File: src/rtl/modulo_controle_jogo.sv
// modulo_controle_jogo: debounces confirm/clear, syncs coordinates and runs placement -> attack -> end,
// writing the position/attack matrices and status codes read by the display path.
module modulo_controle_jogo #(
  parameter int N_LIN      = 7,
  parameter int N_COL      = 5,
  parameter int N_NAVIOS   = 5,
  parameter int DEB_CYCLES = 50000
) (
  input  logic                   clk,
  input  logic                   clr,
  input  logic                   btn_confirm_n,
  input  logic                   btn_clear_n,
  input  logic [5:0]             coord_in,
  output logic [N_LIN*N_COL-1:0] m_po,
  output logic [N_LIN*N_COL-1:0] m_at,
  output logic [1:0]             status,
  output logic [5:0]             coord_at,
  output logic [1:0]             fase,
  output logic [2:0]             acertos
);
  localparam int N_CEL = N_LIN * N_COL;
  localparam int IW = $clog2(N_CEL);
  localparam int CW = $clog2(N_CEL + 1);
  localparam int DW = DEB_CYCLES > 1 ? $clog2(DEB_CYCLES) : 1;
  localparam logic [DW-1:0] DEB_MAX = DW'(DEB_CYCLES - 1);
  localparam logic [CW-1:0] NAV_C = CW'(N_NAVIOS);
  localparam logic [2:0] NAV_A = 3'(N_NAVIOS);
  typedef enum logic [1:0] {POSICIONA = 2'b00, ATAQUE = 2'b01, FIM = 2'b10} estado_t;
  logic [1:0]       r_btn_s1, r_btn_s2, r_lvl, r_press;
  logic [DW-1:0]    r_cnt [2];
  logic [5:0]       r_coord_s1, r_coord_s2;
  estado_t          r_estado;
  logic [N_CEL-1:0] r_m_po, r_m_at;
  logic [1:0]       r_status;
  logic [5:0]       r_coord_at;
  logic [2:0]       r_acertos;
  logic [CW-1:0]    r_placed;
  logic [2:0]       w_row, w_col;
  logic             w_valid, w_po_hit, w_at_hit, w_conf, w_clr;
  logic [IW-1:0]    w_idx;
  logic [N_CEL-1:0] w_bit;
  assign w_row    = r_coord_s2[5:3];
  assign w_col    = r_coord_s2[2:0];
  assign w_valid  = (int'(w_row) < N_LIN) && (int'(w_col) < N_COL);
  assign w_idx    = IW'(int'(w_row) * N_COL + int'(w_col));
  assign w_bit    = w_valid ? (N_CEL'(1) << w_idx) : '0;
  assign w_po_hit = |(r_m_po & w_bit);
  assign w_at_hit = |(r_m_at & w_bit);
  assign w_conf   = r_press[0];
  assign w_clr    = r_press[1];
  // Index 0 is confirm, 1 is clear; a pulse fires only on the released->pressed flip of the level.
  always_ff @(posedge clk or negedge clr) begin
    if (!clr) begin
      r_btn_s1   <= 2'b11;
      r_btn_s2   <= 2'b11;
      r_coord_s1 <= '0;
      r_coord_s2 <= '0;
      r_lvl      <= 2'b11;
      r_press    <= '0;
      for (int i = 0; i < 2; i++) r_cnt[i] <= '0;
    end else begin
      r_btn_s1   <= {btn_clear_n, btn_confirm_n};
      r_btn_s2   <= r_btn_s1;
      r_coord_s1 <= coord_in;
      r_coord_s2 <= r_coord_s1;
      for (int i = 0; i < 2; i++) begin
        r_press[i] <= 1'b0;
        if (r_btn_s2[i] == r_lvl[i]) r_cnt[i] <= '0;
        else if (r_cnt[i] == DEB_MAX) begin
          r_cnt[i]   <= '0;
          r_lvl[i]   <= r_btn_s2[i];
          r_press[i] <= ~r_btn_s2[i];
        end else r_cnt[i] <= r_cnt[i] + DW'(1);
      end
    end
  end
  // Clear outranks a confirm landing in the same cycle.
  always_ff @(posedge clk or negedge clr) begin
    if (!clr) begin
      r_estado   <= POSICIONA;
      r_m_po     <= '0;
      r_m_at     <= '0;
      r_status   <= 2'b00;
      r_coord_at <= '0;
      r_acertos  <= '0;
      r_placed   <= '0;
    end else if (w_clr) begin
      r_estado   <= POSICIONA;
      r_m_po     <= '0;
      r_m_at     <= '0;
      r_status   <= 2'b00;
      r_coord_at <= '0;
      r_acertos  <= '0;
      r_placed   <= '0;
    end else if (w_conf && r_estado != FIM) begin
      r_coord_at <= r_coord_s2;
      if (!w_valid) r_status <= 2'b11;
      else if (r_estado == POSICIONA) begin
        if (w_po_hit) r_status <= 2'b11;
        else begin
          r_m_po   <= r_m_po | w_bit;
          r_status <= 2'b00;
          r_placed <= r_placed + CW'(1);
          if (r_placed + CW'(1) == NAV_C) r_estado <= ATAQUE;
        end
      end else if (w_at_hit) r_status <= 2'b11;
      else begin
        r_m_at <= r_m_at | w_bit;
        if (w_po_hit) begin
          r_status  <= 2'b10;
          r_acertos <= r_acertos + 3'd1;
          if (r_acertos + 3'd1 == NAV_A) r_estado <= FIM;
        end else r_status <= 2'b01;
      end
    end
  end
  assign m_po     = r_m_po;
  assign m_at     = r_m_at;
  assign status   = r_status;
  assign coord_at = r_coord_at;
  assign fase     = r_estado;
  assign acertos  = r_acertos;
endmodule
File: config.mk
export PLATFORM = ihp-sg13g2
export DESIGN_NAME = modulo_controle_jogo
export DESIGN_NICKNAME = d
export VERILOG_FILES = /design/src/rtl/modulo_controle_jogo.sv
export SDC_FILE = /design/constraint.sdc
export NUM_CORES = 1
export LEC_CHECK = 0
export BUFFER_PORTS_ARGS = -buffer_cell sg13g2_buf_2
export CAP_MARGIN = 5
export CORE_ASPECT_RATIO = 1.75
export CORE_MARGIN = 20
export CORE_UTILIZATION = 55
export CTS_CLUSTER_DIAMETER = 60
export DETAILED_ROUTE_END_ITERATION = 8
export PLACE_DENSITY = 0.84
export SLEW_MARGIN = 40
export SYNTH_ARGS = -nofsm -noshare
export SYNTH_HDL_FRONTEND = slang
export SYNTH_SLANG_ARGS = --single-unit
export TNS_END_PERCENT = 10
File: constraint.sdc
create_clock -name clk -period 2.1 [get_ports clk]
set_input_delay 0.42 -clock clk [delete_from_list [all_inputs] [get_ports clk]]
set_output_delay 0.42 -clock clk [all_outputs]
set_load 0.03 [all_outputs]
File: ihp-sg13g2_excerpts/config.mk
# From ihp-sg13g2/config.mk (excerpt)
# The design's config.mk overrides what is set with ?=.
export DONT_USE_CELLS += \
sg13g2_lgcp_1 \
sg13g2_sighold \
sg13g2_slgcp_1 \
sg13g2_dfrbp_2
export CORE_MARGIN ?= 17.5
export PLACE_DENSITY ?= 0.65
export MIN_ROUTING_LAYER    ?= Metal2
export MAX_ROUTING_LAYER    ?= Metal5
File: ihp-sg13g2_excerpts/tech.lef
# From ihp-sg13g2/lef/sg13g2_tech.lef (excerpt)
LAYER Metal2
  TYPE ROUTING ;
  DIRECTION VERTICAL ;
  PITCH 0.48 ;
  WIDTH 0.20 ;
END Metal2
LAYER Metal3
  TYPE ROUTING ;
  DIRECTION HORIZONTAL ;
  PITCH 0.42 ;
  WIDTH 0.20 ;
END Metal3
LAYER Metal4
  TYPE ROUTING ;
  DIRECTION VERTICAL ;
  PITCH 0.48 ;
  WIDTH 0.20 ;
END Metal4
LAYER Metal5
  TYPE ROUTING ;
  DIRECTION HORIZONTAL ;
  PITCH 0.42 ;
  WIDTH 0.20 ;
END Metal5
# From ihp-sg13g2/lef/sg13g2_stdcell.lef (excerpt)
SITE CoreSite
  CLASS CORE ;
  SIZE 0.48 BY 3.78 ;
END CoreSite
File: ihp-sg13g2_excerpts/setRC.tcl
# From ihp-sg13g2/setRC.tcl (excerpt)
# kohm/um and pF/um, for estimates until the routed wires are extracted.
set_layer_rc -layer Metal2 -resistance 2.53519E-03 -capacitance 1.69121E-04
set_layer_rc -layer Metal3 -resistance 1.54329E-03 -capacitance 1.82832E-04
set_layer_rc -layer Metal4 -resistance 6.31424E-04 -capacitance 1.66454E-04
set_layer_rc -layer Metal5 -resistance 6.84051E-04 -capacitance 8.57431E-05
set_wire_rc -signal -resistance 2.07259E-03 -capacitance 1.73072E-04
set_wire_rc -clock -resistance 2.48603E-03 -capacitance 1.44812E-04
File: ihp-sg13g2_excerpts/cells.lib
/* Parts of the Liberty data used for synthesis and timing (excerpt, values as in the source).
   Cells: for some kinds of gate, the type with the most instances after synthesis of the first run.
   It also covers part of the worst setup path after synthesis of the first run. Delay tables are
   given for some arcs of that path, cut to the rows and columns near its slews and loads. Where
   several tables fit an arc's edges, the slowest sets its delay; tables that set no delay on this
   path are left out. Further tables are examples, with their first few index points only. Other
   cells, attributes and tables are omitted. */
/* ihp-sg13g2/lib/sg13g2_stdcell_typ_1p20V_25C.lib */
library (sg13g2_stdcell_typ_1p20V_25C) {
  delay_model : table_lookup;
  capacitive_load_unit (1,pf);
  leakage_power_unit : "1pW";
  time_unit : "1ns";
  voltage_unit : "1V";
  input_threshold_pct_fall : 50;
  input_threshold_pct_rise : 50;
  nom_temperature : 25;
  nom_voltage : 1.2;
  output_threshold_pct_fall : 50;
  output_threshold_pct_rise : 50;
  slew_lower_threshold_pct_fall : 20;
  slew_lower_threshold_pct_rise : 20;
  slew_upper_threshold_pct_fall : 80;
  slew_upper_threshold_pct_rise : 80;
  operating_conditions (sg13g2_stdcell_typ_1p20V_25C) {
    process : 1;
    temperature : 25;
    voltage : 1.2;
  }
  lu_table_template (TIMING_DELAY_7x7ds1) {
    variable_1 : input_net_transition;
    variable_2 : total_output_net_capacitance;
  }
  power_lut_template (passive_POWER_7x1ds1) {
    variable_1 : input_transition_time;
  }
  cell (sg13g2_a21o_1) {
    area : 12.7008;
    pin (X) {
      direction : "output";
      function : "((A1*A2)+B1)";
      timing () {
        related_pin : "B1";
        timing_sense : positive_unate;
        timing_type : combinational;
        when : "(A1 * !A2)";
        cell_fall (TIMING_DELAY_7x7ds1) {
          index_1 ("0.0186, 0.0966, 0.174");
          index_2 ("0.001, 0.0234, 0.039");
          values ( \
            "0.0901402, 0.154753, 0.190701", \
            "0.12255, 0.187535, 0.223801", \
            "0.146158, 0.212662, 0.249121" \
          );
        }
      }
    }
    pin (A1) {
      direction : "input";
      capacitance : 0.00271758;
      rise_capacitance : 0.00270998;
      fall_capacitance : 0.00272519;
    }
    pin (A2) {
      direction : "input";
      capacitance : 0.00280734;
      rise_capacitance : 0.00285139;
      fall_capacitance : 0.00276328;
    }
    pin (B1) {
      direction : "input";
      capacitance : 0.00263163;
      rise_capacitance : 0.00269596;
      fall_capacitance : 0.00256731;
    }
  }
  cell (sg13g2_a21oi_1) {
    area : 9.072;
    cell_leakage_power : 114.477;
    pin (Y) {
      direction : "output";
      function : "!((A1*A2)+B1)";
    }
    pin (A1) {
      direction : "input";
      capacitance : 0.00301392;
      rise_capacitance : 0.00298592;
      fall_capacitance : 0.00304192;
    }
    pin (A2) {
      direction : "input";
      capacitance : 0.00304949;
      rise_capacitance : 0.00309582;
      fall_capacitance : 0.00300316;
    }
    pin (B1) {
      direction : "input";
      capacitance : 0.00287829;
      rise_capacitance : 0.0029488;
      fall_capacitance : 0.00280779;
    }
  }
  cell (sg13g2_buf_8) {
    area : 23.5872;
    pin (X) {
      direction : "output";
      function : "A";
      timing () {
        related_pin : "A";
        timing_sense : positive_unate;
        timing_type : combinational;
        cell_rise (TIMING_DELAY_7x7ds1) {
          index_1 ("0.0186, 0.0966");
          index_2 ("0.001, 0.1872");
          values ( \
            "0.0558704, 0.128711", \
            "0.0936785, 0.167695" \
          );
        }
      }
    }
    pin (A) {
      direction : "input";
      capacitance : 0.00856578;
      rise_capacitance : 0.00870885;
      fall_capacitance : 0.00842272;
    }
  }
  cell (sg13g2_dfrbpq_1) {
    area : 48.9888;
    cell_leakage_power : 510.516;
    pin (Q) {
      direction : "output";
      function : "IQ";
      timing () {
        related_pin : "CLK";
        timing_sense : non_unate;
        timing_type : rising_edge;
        cell_rise (TIMING_DELAY_7x7ds1) {
          index_1 ("0.0186, 0.0966");
          index_2 ("0.001, 0.0234, 0.039");
          values ( \
            "0.156312, 0.221556, 0.264872", \
            "0.193883, 0.259702, 0.303134" \
          );
        }
      }
    }
    pin (CLK) {
      direction : "input";
      capacitance : 0.00276968;
      rise_capacitance : 0.00296935;
      fall_capacitance : 0.00253673;
      internal_power () {
        rise_power (passive_POWER_7x1ds1) {
          index_1 ("0.0186, 0.0966");
          values ( \
            "0.0110468, 0.0106605" \
          );
        }
      }
    }
    pin (D) {
      direction : "input";
      capacitance : 0.00141962;
      rise_capacitance : 0.00140953;
      fall_capacitance : 0.00142972;
    }
    pin (RESET_B) {
      direction : "input";
      capacitance : 0.00508666;
      rise_capacitance : 0.00509659;
      fall_capacitance : 0.00507838;
    }
    ff (IQ,IQN) {
      clear : "RESET_B'";
      clocked_on : "CLK";
      next_state : "D";
    }
  }
  cell (sg13g2_inv_1) {
    area : 5.4432;
    cell_leakage_power : 63.0032;
    pin (Y) {
      direction : "output";
      function : "!(A)";
    }
    pin (A) {
      direction : "input";
      capacitance : 0.00286745;
      rise_capacitance : 0.0029192;
      fall_capacitance : 0.00281571;
    }
  }
  cell (sg13g2_mux2_1) {
    area : 18.144;
    pin (X) {
      direction : "output";
      function : "(!S*A0)+(S*A1)";
      timing () {
        related_pin : "S";
        timing_sense : negative_unate;
        timing_type : combinational;
        when : "(A0 * !A1)";
        cell_fall (TIMING_DELAY_7x7ds1) {
          index_1 ("0.0186, 0.0966, 0.174");
          index_2 ("0.001, 0.0234");
          values ( \
            "0.138607, 0.204684", \
            "0.171992, 0.237997", \
            "0.193266, 0.259153" \
          );
        }
      }
    }
    pin (A0) {
      direction : "input";
      capacitance : 0.00278055;
      rise_capacitance : 0.00282301;
      fall_capacitance : 0.00273808;
    }
    pin (A1) {
      direction : "input";
      capacitance : 0.00288461;
      rise_capacitance : 0.0029269;
      fall_capacitance : 0.00284232;
    }
    pin (S) {
      direction : "input";
      capacitance : 0.00505031;
      rise_capacitance : 0.00509659;
      fall_capacitance : 0.00500403;
    }
  }
  cell (sg13g2_nand4_1) {
    area : 10.8864;
    cell_leakage_power : 91.5718;
    pin (Y) {
      direction : "output";
      function : "!(A*B*C*D)";
      timing () {
        related_pin : "C";
        timing_sense : negative_unate;
        timing_type : combinational;
        cell_fall (TIMING_DELAY_7x7ds1) {
          index_1 ("0.0186, 0.0966, 0.174");
          index_2 ("0.001, 0.0234");
          values ( \
            "0.0791897, 0.257114", \
            "0.10484, 0.287102", \
            "0.122763, 0.31317" \
          );
        }
      }
    }
    pin (A) {
      direction : "input";
      capacitance : 0.00287103;
      rise_capacitance : 0.00290247;
      fall_capacitance : 0.00283958;
    }
    pin (B) {
      direction : "input";
      capacitance : 0.00301034;
      rise_capacitance : 0.00310698;
      fall_capacitance : 0.00291369;
    }
    pin (C) {
      direction : "input";
      capacitance : 0.00302907;
      rise_capacitance : 0.00313842;
      fall_capacitance : 0.00291972;
    }
    pin (D) {
      direction : "input";
      capacitance : 0.00299934;
      rise_capacitance : 0.00312127;
      fall_capacitance : 0.00287742;
    }
  }
  cell (sg13g2_nor2_1) {
    area : 7.2576;
    cell_leakage_power : 82.9235;
    pin (Y) {
      direction : "output";
      function : "!(A+B)";
    }
    pin (A) {
      direction : "input";
      capacitance : 0.00304068;
      rise_capacitance : 0.00301218;
      fall_capacitance : 0.00306918;
    }
    pin (B) {
      direction : "input";
      capacitance : 0.00291906;
      rise_capacitance : 0.00299277;
      fall_capacitance : 0.00284534;
    }
  }
  cell (sg13g2_o21ai_1) {
    area : 9.072;
    pin (Y) {
      direction : "output";
      function : "!((A1+A2)*B1)";
      timing () {
        related_pin : "A2";
        timing_sense : negative_unate;
        timing_type : combinational;
        cell_rise (TIMING_DELAY_7x7ds1) {
          index_1 ("0.0186, 0.0966, 0.174");
          index_2 ("0.001, 0.0234");
          values ( \
            "0.0584838, 0.216364", \
            "0.0878974, 0.251992", \
            "0.108542, 0.286795" \
          );
        }
      }
    }
    pin (A1) {
      direction : "input";
      capacitance : 0.00337155;
      rise_capacitance : 0.00346418;
      fall_capacitance : 0.00327892;
    }
    pin (A2) {
      direction : "input";
      capacitance : 0.0033406;
      rise_capacitance : 0.00352754;
      fall_capacitance : 0.00315366;
    }
    pin (B1) {
      direction : "input";
      capacitance : 0.00320963;
      rise_capacitance : 0.00329962;
      fall_capacitance : 0.00311964;
    }
  }
}
Word level (Yosys, flattened, before mapping)
Cells that the tools add are included.
Storage, ports and cells
  flip-flop bits (word level): 141
  bits of input ports: 10
Operators by class
  $add $sub $neg: 5
  $mul: 1
  magnitude comparators: 2
  equal/unequal tests: 13
  shifts and indexed selects: 1
  mux-type cells: 48
  bitwise gates (word level): 8
  reduce and logical (&&, ||, !) cells: 17
Operators with widths (count)
  35-bit two-way mux: 11
  35-bit bitwise AND: 2
  35-bit OR: 2
  35-bit OR reduction: 2
  16-bit two-way mux: 4
  6-bit two-way mux: 7
  1-bit by 6-bit << shifter with 35-bit output, first input constant: 1
  16-bit by 1-bit adder with 16-bit output, second input constant: 2
  16-bit == test, second input constant: 2
  2-bit two-way mux: 16
  3-bit two-way mux: 6
  2-bit != test, second input constant: 4
  4-bit AND reduction: 2
  2-bit nonzero test: 4
  7-bit AND reduction: 1
  6-bit by 1-bit adder with 6-bit output, second input constant: 1
  6-bit by 3-bit adder with 6-bit output: 1
  6-bit by 3-bit == test with 1-bit output, second input constant: 1
  3-bit less-than comparator, second input constant: 2
  3-bit by 3-bit multiplier with 6-bit output, second input constant: 1
  3-bit by 2-bit != test with 1-bit output, second input constant: 2
  3-bit nonzero test: 2
  5-bit AND reduction: 1
  1-bit two-way mux: 4
  other kinds (8): 14

Logic depth before layout (Yosys ltp)
Gate-level depths: netlist of the first run.
  word-level depth: 12
  mapped depth: 12
  gate-level depth less buffers: 7

Worst setup path after synthesis of the first run
Ideal clock, no wire load.
  path kind: register to register
  start point: register r_coord_s2[4]
  end point: register r_m_at[1] (netlist: m_at[1])
  data arrival time: 1.376 ns
  data required time: 1.969 ns
  path slack: 0.594 ns
  cell stages (with the launch flop): 12
  path through: dfrbpq_1 > buf_8 > buf_16 > mux2_1 > and4_1 > a21o_1 > nor4_2 > and4_1 > buf_8 > buf_16 > nand4_1 > o21ai_1
Between the ends
  longest elaborated chain between the ends: 10
  elaborated cells between the ends (all ways): 17
Ends and longest elaborated chain
  from (decl): line 31  | logic [5:0] r_coord_s1, r_coord_s2;
  from (signal assigned): line 65  | r_coord_s2 <= r_coord_s1;
  parallel branches: the longest is 10 deep, another holds 3-bit by 3-bit multiplier with 6-bit output
  to (signal assigned): line 108  | r_m_at <= r_m_at | w_bit;
  to (decl): line 33  | logic [N_CEL-1:0] r_m_po, r_m_at;
Parallel ways; which one is timed is not known. The select of a mux whose other input is x is not followed.
A chain may end at the register's enable or synchronous reset.

Final worst setup path of the first run
  start point: register r_coord_s2[5]
  end point: register r_m_po[33] (netlist: m_po[33])
Between the ends
  longest elaborated chain between the ends: 10
  elaborated cells between the ends (all ways): 17
Ends and longest elaborated chain
  parallel branches: the longest is 10 deep, another holds 3-bit by 3-bit multiplier with 6-bit output
  to (signal assigned): line 101  | r_m_po <= r_m_po | w_bit;
  to (decl): line 33
Parallel ways; which one is timed is not known. The select of a mux whose other input is x is not followed.

Cells and area after synthesis of the first run, for the excerpt's cell types
Instances and area
  dfrbpq_1: count 141, area 6907.4 sq um
  a21oi_1: count 80, area 725.8 sq um
  inv_1: count 73, area 397.4 sq um
  nor2_1: count 71, area 515.3 sq um
  nand4_1: count 65, area 707.6 sq um
  o21ai_1: count 22, area 199.6 sq um
  mux2_1: count 18, area 326.6 sq um
  buf_8: count 10, area 235.9 sq um
  a21o_1: count 2, area 25.4 sq um
  types not in the excerpt (29): count 293, area 3047.7 sq um
  total: count 775, area 13088.6 sq um

Worst setup path after synthesis of the first run, arc by arc
Ideal clock, no wire load.
Launch
  path kind: register to register
  clock arrival at the launching flip-flop: 0.0000 ns
Arc by arc
  dfrbpq_1: timing arc CLK -> Q, edge in and out rise -> rise, slew at the input 0.0000 ns, output load 0.0087 pF, arc delay 0.1698 ns
  buf_8: timing arc A -> X, edge in and out rise -> rise, slew at the input 0.0467 ns, output load 0.0306 pF, arc delay 0.0812 ns
  buf_16: timing arc A -> X, edge in and out rise -> rise, slew at the input 0.0299 ns, output load 0.0337 pF, arc delay 0.0679 ns
  mux2_1: timing arc S -> X, edge in and out rise -> fall, slew at the input 0.0229 ns, output load 0.0024 pF, arc delay 0.1447 ns
  and4_1: timing arc D -> X, edge in and out fall -> fall, slew at the input 0.0363 ns, output load 0.0026 pF, arc delay 0.0887 ns
  a21o_1: timing arc B1 -> X, edge in and out fall -> fall, slew at the input 0.0234 ns, output load 0.0057 pF, arc delay 0.1058 ns
  nor4_2: timing arc B -> Y, edge in and out fall -> rise, slew at the input 0.0357 ns, output load 0.0056 pF, arc delay 0.1399 ns
  and4_1: timing arc D -> X, edge in and out rise -> rise, slew at the input 0.1137 ns, output load 0.0087 pF, arc delay 0.2009 ns
  buf_8: timing arc A -> X, edge in and out rise -> rise, slew at the input 0.0619 ns, output load 0.0354 pF, arc delay 0.0904 ns
  buf_16: timing arc A -> X, edge in and out rise -> rise, slew at the input 0.0328 ns, output load 0.0314 pF, arc delay 0.0689 ns
  nand4_1: timing arc C -> Y, edge in and out rise -> fall, slew at the input 0.0224 ns, output load 0.0063 pF, arc delay 0.1227 ns
  o21ai_1: timing arc A2 -> Y, edge in and out fall -> rise, slew at the input 0.1114 ns, output load 0.0014 pF, arc delay 0.0949 ns
At the end point
  data arrival time: 1.3757 ns
  data required time: 1.9695 ns
  path slack: 0.5938 ns

==> results of run 1 <==
## sequential cells by signal, indices dropped and copies added (netlist names)
name and flops:
acertos 3, coord_at 6, fase 2, m_at 35
m_po 35, r_btn_s1 2, r_btn_s2 2, r_cnt 32
r_coord_s1 6, r_coord_s2 6, r_lvl 2, r_placed 6
r_press 2, status 2
## stage by stage
step / total power (uW) / hold slack, ns / util (%) / setup slack [ns] / area (um2)
after detailed placement: 3881 / 0.1850 / 60.32 / 0.1701 / 14040
after floorplan: 3808 / 0.1836 / - / 0.5938 / 13090
after global placement: 3877 / 0.1843 / 60.32 / 0.2111 / 14040
after global routing: 7273 / 0.1092 / 67.09 / 0.002444 / 15610
after CTS: 7127 / 0.1246 / 67.08 / 0.1495 / 15610
final: 7118 / 0.1416 / 67.09 / 0.1080 / 15610
## layout make-up
| cell class | count | area (um2) |
|---|---|---|
| Clock buffer | 49 | 1504 |
| Clock inverter | 13 | 70.76 |
| Fill cell | 1074 | 7659 |
| Inverter | 74 | 404.6 |
| Multi-Input combinational cell | 497 | 4975 |
| Sequential cell | 141 | 6907 |
| Timing Repair Buffer | 202 | 1751 |
## cell usage in the layout (no fill, tap or decap), types with 2 or more instances in the layout
cell type | netlist | layout
dfrbpq_1 | 141 | 141
buf_2 | 15 | 103
buf_1 | 25 | 93
inv_1 | 73 | 86
a21oi_1 | 80 | 80
nor2_1 | 71 | 71
nand4_1 | 65 | 65
nand2_1 | 53 | 53
buf_8 | 10 | 39
nand3_1 | 37 | 37
nor3_1 | 22 | 22
o21ai_1 | 22 | 22
mux2_1 | 18 | 18
and2_1 | 17 | 17
xor2_1 | 17 | 17
buf_16 | 2 | 16
nor2b_1 | 15 | 15
xnor2_1 | 14 | 14
a22oi_1 | 13 | 13
nor4_1 | 9 | 9
nand2b_1 | 9 | 9
nor4_2 | 6 | 6
nor2b_2 | 4 | 4
and4_1 | 5 | 4
or2_1 | 4 | 4
nand3b_1 | 4 | 4
a21o_1 | 2 | 2
nor2_2 | 2 | 2
## critical path, stage by stage, from the launching register on
cell and delay [ns]:
dfrbpq_1 0.29, buf_1 0.23, mux2_1 0.20, and2_1 0.08, a22oi_1 0.09, and4_1 0.18
and4_2 0.26, buf_1 0.19, nand4_1 0.21, a21oi_1 0.12
## per-layer routing
layer   global-route usage (%)  vias up  share of wire [%]
Metal5                       0        -              0.094
Metal4                   2.598        6                 15
Metal3                   13.06      515                 35
Metal2                   30.80     3005                 51
Metal1                       -     3164                  -
## path summary, 6_finish.rpt
kind,endpoint,cells after the start
max in group asynchronous,m_at[22]$_DFFE_PN0P_,3
worst min-delay path,r_coord_s1[3]$_DFF_PN0_,1
worst max register to register,m_po[33]$_DFFE_PN0P_,9
min in group asynchronous,acertos[0]$_DFFE_PN0P_,1
worst max-delay path,m_po[33]$_DFFE_PN0P_,9
worst min register to register,r_btn_s2[0]$_DFF_PN1_,0
## logic make-up after synthesis
logic type,Yosys count,synth area share (%)
AO/OA/AOI/OAI,118,8.452
XOR/XNOR,31,3.438
buffers and inverters,137,9.232
flip-flops,141,52.77
multiplexers,19,2.786
AND/OR/NAND/NOR,329,23.32
## power groups by stage
stage / clock [uW] / sequential, uW / combinational (uW)
after floorplan: 0 / 3690 / 117
after global placement: 0 / 3700 / 181
after detailed placement: 0 / 3700 / 184
after CTS: 3270 / 3670 / 187
after global routing: 3400 / 3670 / 205
final: 3260 / 3670 / 192
==> metrics.yaml, run 1 <==
status:
  status: "complete, but fails checks"
  violations: "fanout limit"
routing:
  route.metal4.wl_um: 4480
  vias: 6690
  routed_wl_um: 30810
  wl_metal2_um: 15590
  firstDrtPassIters: 5
  detail_route.drc_violations: 0
  ant_nets: 0
  dr_wl_metal3_um: 10710
  routedWlPerCell_um: 31.57
  viasPerCell: 6.855
  drtIter0Drc: 628
critical_path:
  end_kind: "register"
  critPathLaunchType: "register"
  crit_required_ns: 2.34
  r2r_slack_ns: 0.11
  cp_max_fo: 8
  worstSetupStartpoint: "r_coord_s2[5]$_DFF_PN0_"
  r2r-start: "r_coord_s2[5]$_DFF_PN0_"
  path_class: "register to register"
  cp_data_arrival_time_ns: 2.23
clocking:
  cts_setup_buffers: 0
  cts.sinks: 141
  root_buffer: "buf_8"
  cts_tree: "done"
  numCtsBuffers: 49
  cts_buffer_depth: 3
  hold_buffers: 0
  clkSlewWorstSetupHoldPaths_ns: 0.02
  htreeDepth: 5
  cts-resized-gates: 0
  insertion_delay_ns: 0.37
grt:
  grt-ovfl-total: 0
  grt_pass1_wl_um: 46010
  antenna_found_initial: 0
  first_global_vias: 6312
  gr-usage-all-layers_pct: 11.02
  grt_max_degree: 17
synth:
  ys_warn_count: 1
  synth_area_leader_cell: "dfrbpq_1"
  synth.cell_area_um2: 13090
  ys.flop_type: "dfrbpq_1"
  yosys-top-cells-count: "dfrbpq_1, a21oi_1, inv_1"
  synth.area.top_cells: "dfrbpq_1, a21oi_1, nand4_1"
  seq_area_frac_synth_pct: 52.77
  synth.most_common_cell: "dfrbpq_1"
  syn_nets: 785
  synthDistinctLibCells: 38
  ys_seq_elements: 141
  syn_area_per_cell_um2: 16.89
  synth_top_cell_area_share_pct: 52.77
  synthCells: 775
sta:
  period_share_pct: 94.86
  hold_viol: 0
  tightest_slew_ns: 0.3717
  rsz0062_at_grt: "false"
  fmax_mhz: 502.0
  fanout_violations: 1
  relSlewSlack_pct: 85.18
  min_period_ns: 1.992
  final-setup-viol-count: 0
  clock_skew_ns: 0.009022
  report.final.slew_viol_count: 0
  setup_tns_ns: 0
pwr:
  p_int_uw: 5985
  p_per_area_nw_per_um2: 455.9
  p_seq_share_pct: 51.5
  combPwrFrac_pct: 2.7
  switching_share_pct: 15.91
  p_clk_share_pct: 45.8
  p_leak_uw: 0.5906
  p_sw_uw: 1133
  ir_drop_uv: 7474
die:
  dieArea_um2: 38230
  io_pins: 93
  core_um2: 23270
  rows: 53
  die_y_um: 244.1
  start_util_pct: 56.25
  n_tap_cell: 0
  die_x_um: 156.6
layout:
  antenna_cells: 0
  drive_gt1_share_pct: 17.93
  final_nets: 975
  syn_to_final_growth_pct: 19.28
  layoutNonFillerInstCount: 976
worst_hold_path:
  min_path_type: "primary input to register"
  hp-start: "coord_in[3]"
place:
  place_inst: 914
  place_congestion: 0.5104
  dp_hpwl_um: 22810
  io_buffers: 92
run:
  drv_cap: 0
Note: power is estimated with default switching activity, not from simulation.
==> run 2: changes to the inputs <==
- SETUP_SLACK_MARGIN: not set -> 0.15
==> run 2 against run 1 <==
Net effect:
- sequential share of layout area fell by 0.17 points
- critical path depth rose by 1
- largest power group unchanged
- hold slack got worse by 0.0031 ns
- combinational power barely moved
- the flow still finishes with violations (fanout limit)
- clock power barely moved
- maximum frequency rose by 5.3%
- critical endpoint is now acertos[2]$_DFFE_PN0P_
==> metrics.yaml, run 2 (synthesis gave the netlist of run 1 again) <==
status:
  status: "complete, but fails checks"
  violations: "fanout limit"
sta:
  setup_tns_ns: 0
  setup_ws_ns: 0.2083
  period_share_pct: 90.08
  fanout_violations: 1
  tightest_slew_ns: 0.3903
  fmax_mhz: 528.6
  clock_skew_ns: 0.01004
  final-setup-viol-count: 0
  hold_viol: 0
  relSlewSlack_pct: 84.44
  report.final.slew_viol_count: 0
  rsz0062_at_grt: "true"
  min_period_ns: 1.892
critical_path:
  cp-endpoint: "acertos[2]$_DFFE_PN0P_"
  ff2ff_path_depth: 10
  r2r_slack_ns: 0.21
  end_kind: "register"
  cp_data_arrival_time_ns: 2.14
  r2r-start: "r_coord_s2[0]$_DFF_PN0_"
  r2r-end: "acertos[2]$_DFFE_PN0P_"
  worstSetupStartpoint: "r_coord_s2[0]$_DFF_PN0_"
  critPathLaunchType: "register"
  path_class: "register to register"
  cp_max_fo: 7
  crit_required_ns: 2.35
die:
  io_pins: 93
  dieArea_um2: 38230
  n_tap_cell: 0
  die_x_um: 156.6
  rows: 53
  core_um2: 23270
  start_util_pct: 56.25
  die_y_um: 244.1
grt:
  grt_max_degree: 17
  grt_pass1_wl_um: 46080
  first_global_vias: 6320
  grt-ovfl-total: 0
  gr-usage-all-layers_pct: 11.04
  antenna_found_initial: 0
layout:
  final_core_util_pct: 67.39
  final_common_cell: "dfrbpq_1"
  drive_gt1_share_pct: 18.88
  final_cell_mix: "dfrbpq_1, buf_2, buf_1, inv_1, a21oi_1"
  layoutNonFillerInstCount: 980
  antenna_cells: 0
  syn_to_final_growth_pct: 19.82
  final_nets: 979
run:
  drv_cap: 0
routing:
  vias: 6697
  routed_wl_um: 30980
  firstDrtPassIters: 5
  detail_route.drc_violations: 0
  routedWlPerCell_um: 31.61
  drtIter0Drc: 665
  ant_nets: 0
  viasPerCell: 6.834
place:
  place_congestion: 0.5104
  dp_hpwl_um: 22810
  place_inst: 914
  pre_cts_ws_ns: 0.1701
  io_buffers: 92
clocking:
  htreeDepth: 5
  numCtsBuffers: 49
  cts.sinks: 141
  cts_buffer_depth: 3
  root_buffer: "buf_8"
  clkSlewWorstSetupHoldPaths_ns: 0.03
  insertion_delay_ns: 0.37
  cts_tree: "done"
  hold_buffers: 0
pwr:
  ir_drop_uv: 7424
  p_leak_uw: 0.5896
  p_per_area_nw_per_um2: 454.3
  power_uw: 7125
worst_hold_path:
  min_path_type: "primary input to register"
  whs_path_depth: 1
run 2: power breakdown:
| group | internal (uW) | switching [uW] |
|---|---|---|
| combinational | 61.2 | 132 |
| sequential | 3650 | 16.4 |
| clock | 2270 | 987 |
| total | 5990 | 1140 |
run 2: cell type report:
type	instances	area, um2
fillers	1060	7588
flip-flops and latches	141	6913
multi-input cells	497	4988
repair buffers	206	1804
clock buffers	49	1504
inverters	74	404.6
clock inverters	13	70.76
run 2: repair_timing:
item                       4_1_cts  5_1_grt
setup buffers                    0        4
setup endpoints to repair        1       51
pin swaps                        0        2
resized for setup                1       11
run 2: worst min-delay path by stage:
stage	start	end	slack (ns)
2_1_floorplan	r_btn_s1[0]$_DFF_PN1_	r_btn_s2[0]$_DFF_PN1_	0.18
3_3_place_gp	r_btn_s1[0]$_DFF_PN1_	r_btn_s2[0]$_DFF_PN1_	0.18
3_5_place_dp	r_btn_s1[0]$_DFF_PN1_	r_btn_s2[0]$_DFF_PN1_	0.19
4_1_cts	coord_in[0]	r_coord_s1[0]$_DFF_PN0_	0.12
5_1_grt	coord_in[1]	r_coord_s1[1]$_DFF_PN0_	0.11
6_report	coord_in[0]	r_coord_s1[0]$_DFF_PN0_	0.14
run 2: worst max-delay path, stage by stage, from the launching register on:
cell      delay [ns]
dfrbpq_1        0.25
buf_1           0.17
nor2b_2         0.20
nand2_1         0.18
nor3_1          0.14
o21ai_1         0.10
and4_2          0.17
buf_8           0.10
buf_2           0.10
nor4_1          0.17
mux2_1          0.20
run 2: layer usage:
| layer | up-vias | wire length, um | track usage, % | part of all wire [%] |
|---|---|---|---|---|
| Metal3 | 516 | 10670 | 13.07 | 34 |
| Metal1 | 3165 | - | - | - |
| Metal2 | 3002 | 15710 | 30.82 | 51 |
| Metal5 | - | 52 | 0 | 0.17 |
| Metal4 | 14 | 4543 | 2.622 | 15 |
run 2: through the flow:
stage | cell area, um2 | hold WS, ns
2_1_floorplan | 13090 | 0.1836
3_3_place_gp | 14040 | 0.1843
3_5_place_dp | 14040 | 0.1850
4_1_cts | 15610 | 0.1246
5_1_grt | 15680 | 0.1093
6_report | 15680 | 0.1385
==> run 3: changes to the inputs <==
- CORE_UTILIZATION: 55 -> 58
- PLACE_DENSITY: 0.84 -> 0.88
==> run 3 against run 2 <==
Net effect:
- the flow still finishes with violations (fanout limit)
- total power shrank 0.13%
- count of clock-buffer cells in the layout is the same
- die area shrank 4.1%
- maximum frequency shrank 2.3%
- first-iteration DRC count grew 7.5%
- worst setup slack lost 0.044 ns
- combinational power is essentially flat
==> metrics.yaml, run 3 (synthesis gave the netlist of run 1 again) <==
routing:
  ant_nets: 0
  routed_wl_um: 30340
  firstDrtPassIters: 5
  detail_route.drc_violations: 0
  viasPerCell: 6.974
  routedWlPerCell_um: 31.06
  vias: 6814
  drtIter0Drc: 715
sta:
  relSlewSlack_pct: 82.78
  hold_viol: 0
  min_period_ns: 1.936
  report.final.slew_viol_count: 0
  clock_skew_ns: 0.006451
  tightest_slew_ns: 0.4317
  fmax_mhz: 516.5
  setup_tns_ns: 0
  rsz0062_at_grt: "true"
  final-setup-viol-count: 0
  period_share_pct: 92.19
  fanout_violations: 1
die:
  core_um2: 21840
  die_x_um: 153.6
  start_util_pct: 59.94
  n_tap_cell: 0
  die_y_um: 238.7
  io_pins: 93
  dieArea_um2: 36660
  rows: 51
status:
  violations: "fanout limit"
  status: "complete, but fails checks"
critical_path:
  cp_data_arrival_time_ns: 2.16
  crit_required_ns: 2.33
  cp_max_fo: 8
  critPathLaunchType: "register"
  r2r_slack_ns: 0.16
  end_kind: "register"
  path_class: "register to register"
grt:
  antenna_found_initial: 0
  grt-ovfl-total: 0
  grt_pass1_wl_um: 45860
  gr-usage-all-layers_pct: 11.15
  first_global_vias: 6321
  grt_max_degree: 17
pwr:
  p_leak_uw: 0.5088
  p_per_area_nw_per_um2: 456.5
  ir_drop_uv: 5892
clocking:
  cts_tree: "done"
  htreeDepth: 5
  hold_buffers: 0
  numCtsBuffers: 49
  cts_buffer_depth: 3
  insertion_delay_ns: 0.37
  cts.sinks: 141
  clkSlewWorstSetupHoldPaths_ns: 0.03
  root_buffer: "buf_8"
layout:
  final_cell_mix: "dfrbpq_1, buf_2, buf_1, inv_1, a21oi_1"
  syn_to_final_growth_pct: 19.09
  fillers: 929
  final_nets: 976
  final_common_cell: "dfrbpq_1"
  drive_gt1_share_pct: 19.14
  antenna_cells: 0
  final_area_um2: 15590
place:
  io_buffers: 92
  place_congestion: 0.5281
  dp_hpwl_um: 22660
  place_area_um2: 13950
worst_hold_path:
  min_path_type: "primary input to register"
run:
  drv_cap: 0
[run 3: cell count changes in the layout (fill, tap and decap cells not counted), sizes merged]
cell,delta
buf,-3
[run 3: routing by layer]
metal | vias up | GRT usage (%) | routed length [um]
Metal4 | 9 | 2.533 | 4320
Metal5 | - | 0 | 58
Metal2 | 3137 | 30.95 | 15130
Metal1 | 3150 | - | -
Metal3 | 518 | 13.52 | 10840
[run 3: worst max-delay path, stage by stage (launching register included)]
cell and delay (ns):
dfrbpq_1 0.26, buf_1 0.15, nor2b_1 0.06, buf_1 0.16, nand4_1 0.09, nand4_1 0.15, nor4_2 0.18, and4_2 0.27
buf_4 0.14, buf_1 0.11, nand3_1 0.10, a21oi_1 0.12
[run 3: where the power goes]
group / switching, uW / internal [uW]
combinational: 134 / 56.8
clock: 981 / 2270
sequential: 16.5 / 3650
total: 1130 / 5980
[run 3: worst paths after layout]
check,end,cells after the start,startpoint
setup / recovery,m_at[30]$_DFFE_PN0P_,11,r_coord_s2[2]$_DFF_PN0_
hold / removal,r_coord_s1[4]$_DFF_PN0_,1,coord_in[4]
setup reg to reg,m_at[30]$_DFFE_PN0P_,11,r_coord_s2[2]$_DFF_PN0_
hold reg to reg,r_btn_s2[0]$_DFF_PN1_,0,r_btn_s1[0]$_DFF_PN1_
max in group asynchronous,m_at[15]$_DFFE_PN0P_,4,clr
min in group asynchronous,r_cnt[29]$_DFF_PN0_,1,clr
[run 3: stage by stage]
step	instances	hold WS [ns]	power, uW	setup slack (ns)	util, %
floorplan	775	0.1836	3808	0.5938	-
global placement	912	0.1843	3872	0.1832	63.88
detailed placement	912	0.1842	3876	0.1413	63.88
CTS	974	0.1162	7104	0.1323	71.10
global route	977	0.1083	7257	0.08894	71.38
finish	977	0.1396	7116	0.1640	71.38
[run 3: final cells by class]
type,instances,area [um2],share of cell area (%)
clock buffer,49,1504,9.650
clock inverter,13,70.76,0.4540
inverter,74,404.6,2.596
multi-input combinational,497,4995,32.05
sequential,141,6911,44.34
timing repair buffer,203,1702,10.92
[run 3: repair_timing]
action | CTS | global route
pin swaps | 0 | 2
setup endpoints to repair | 8 | 61
setup buffers | 0 | 3
resized for setup | 1 | 14
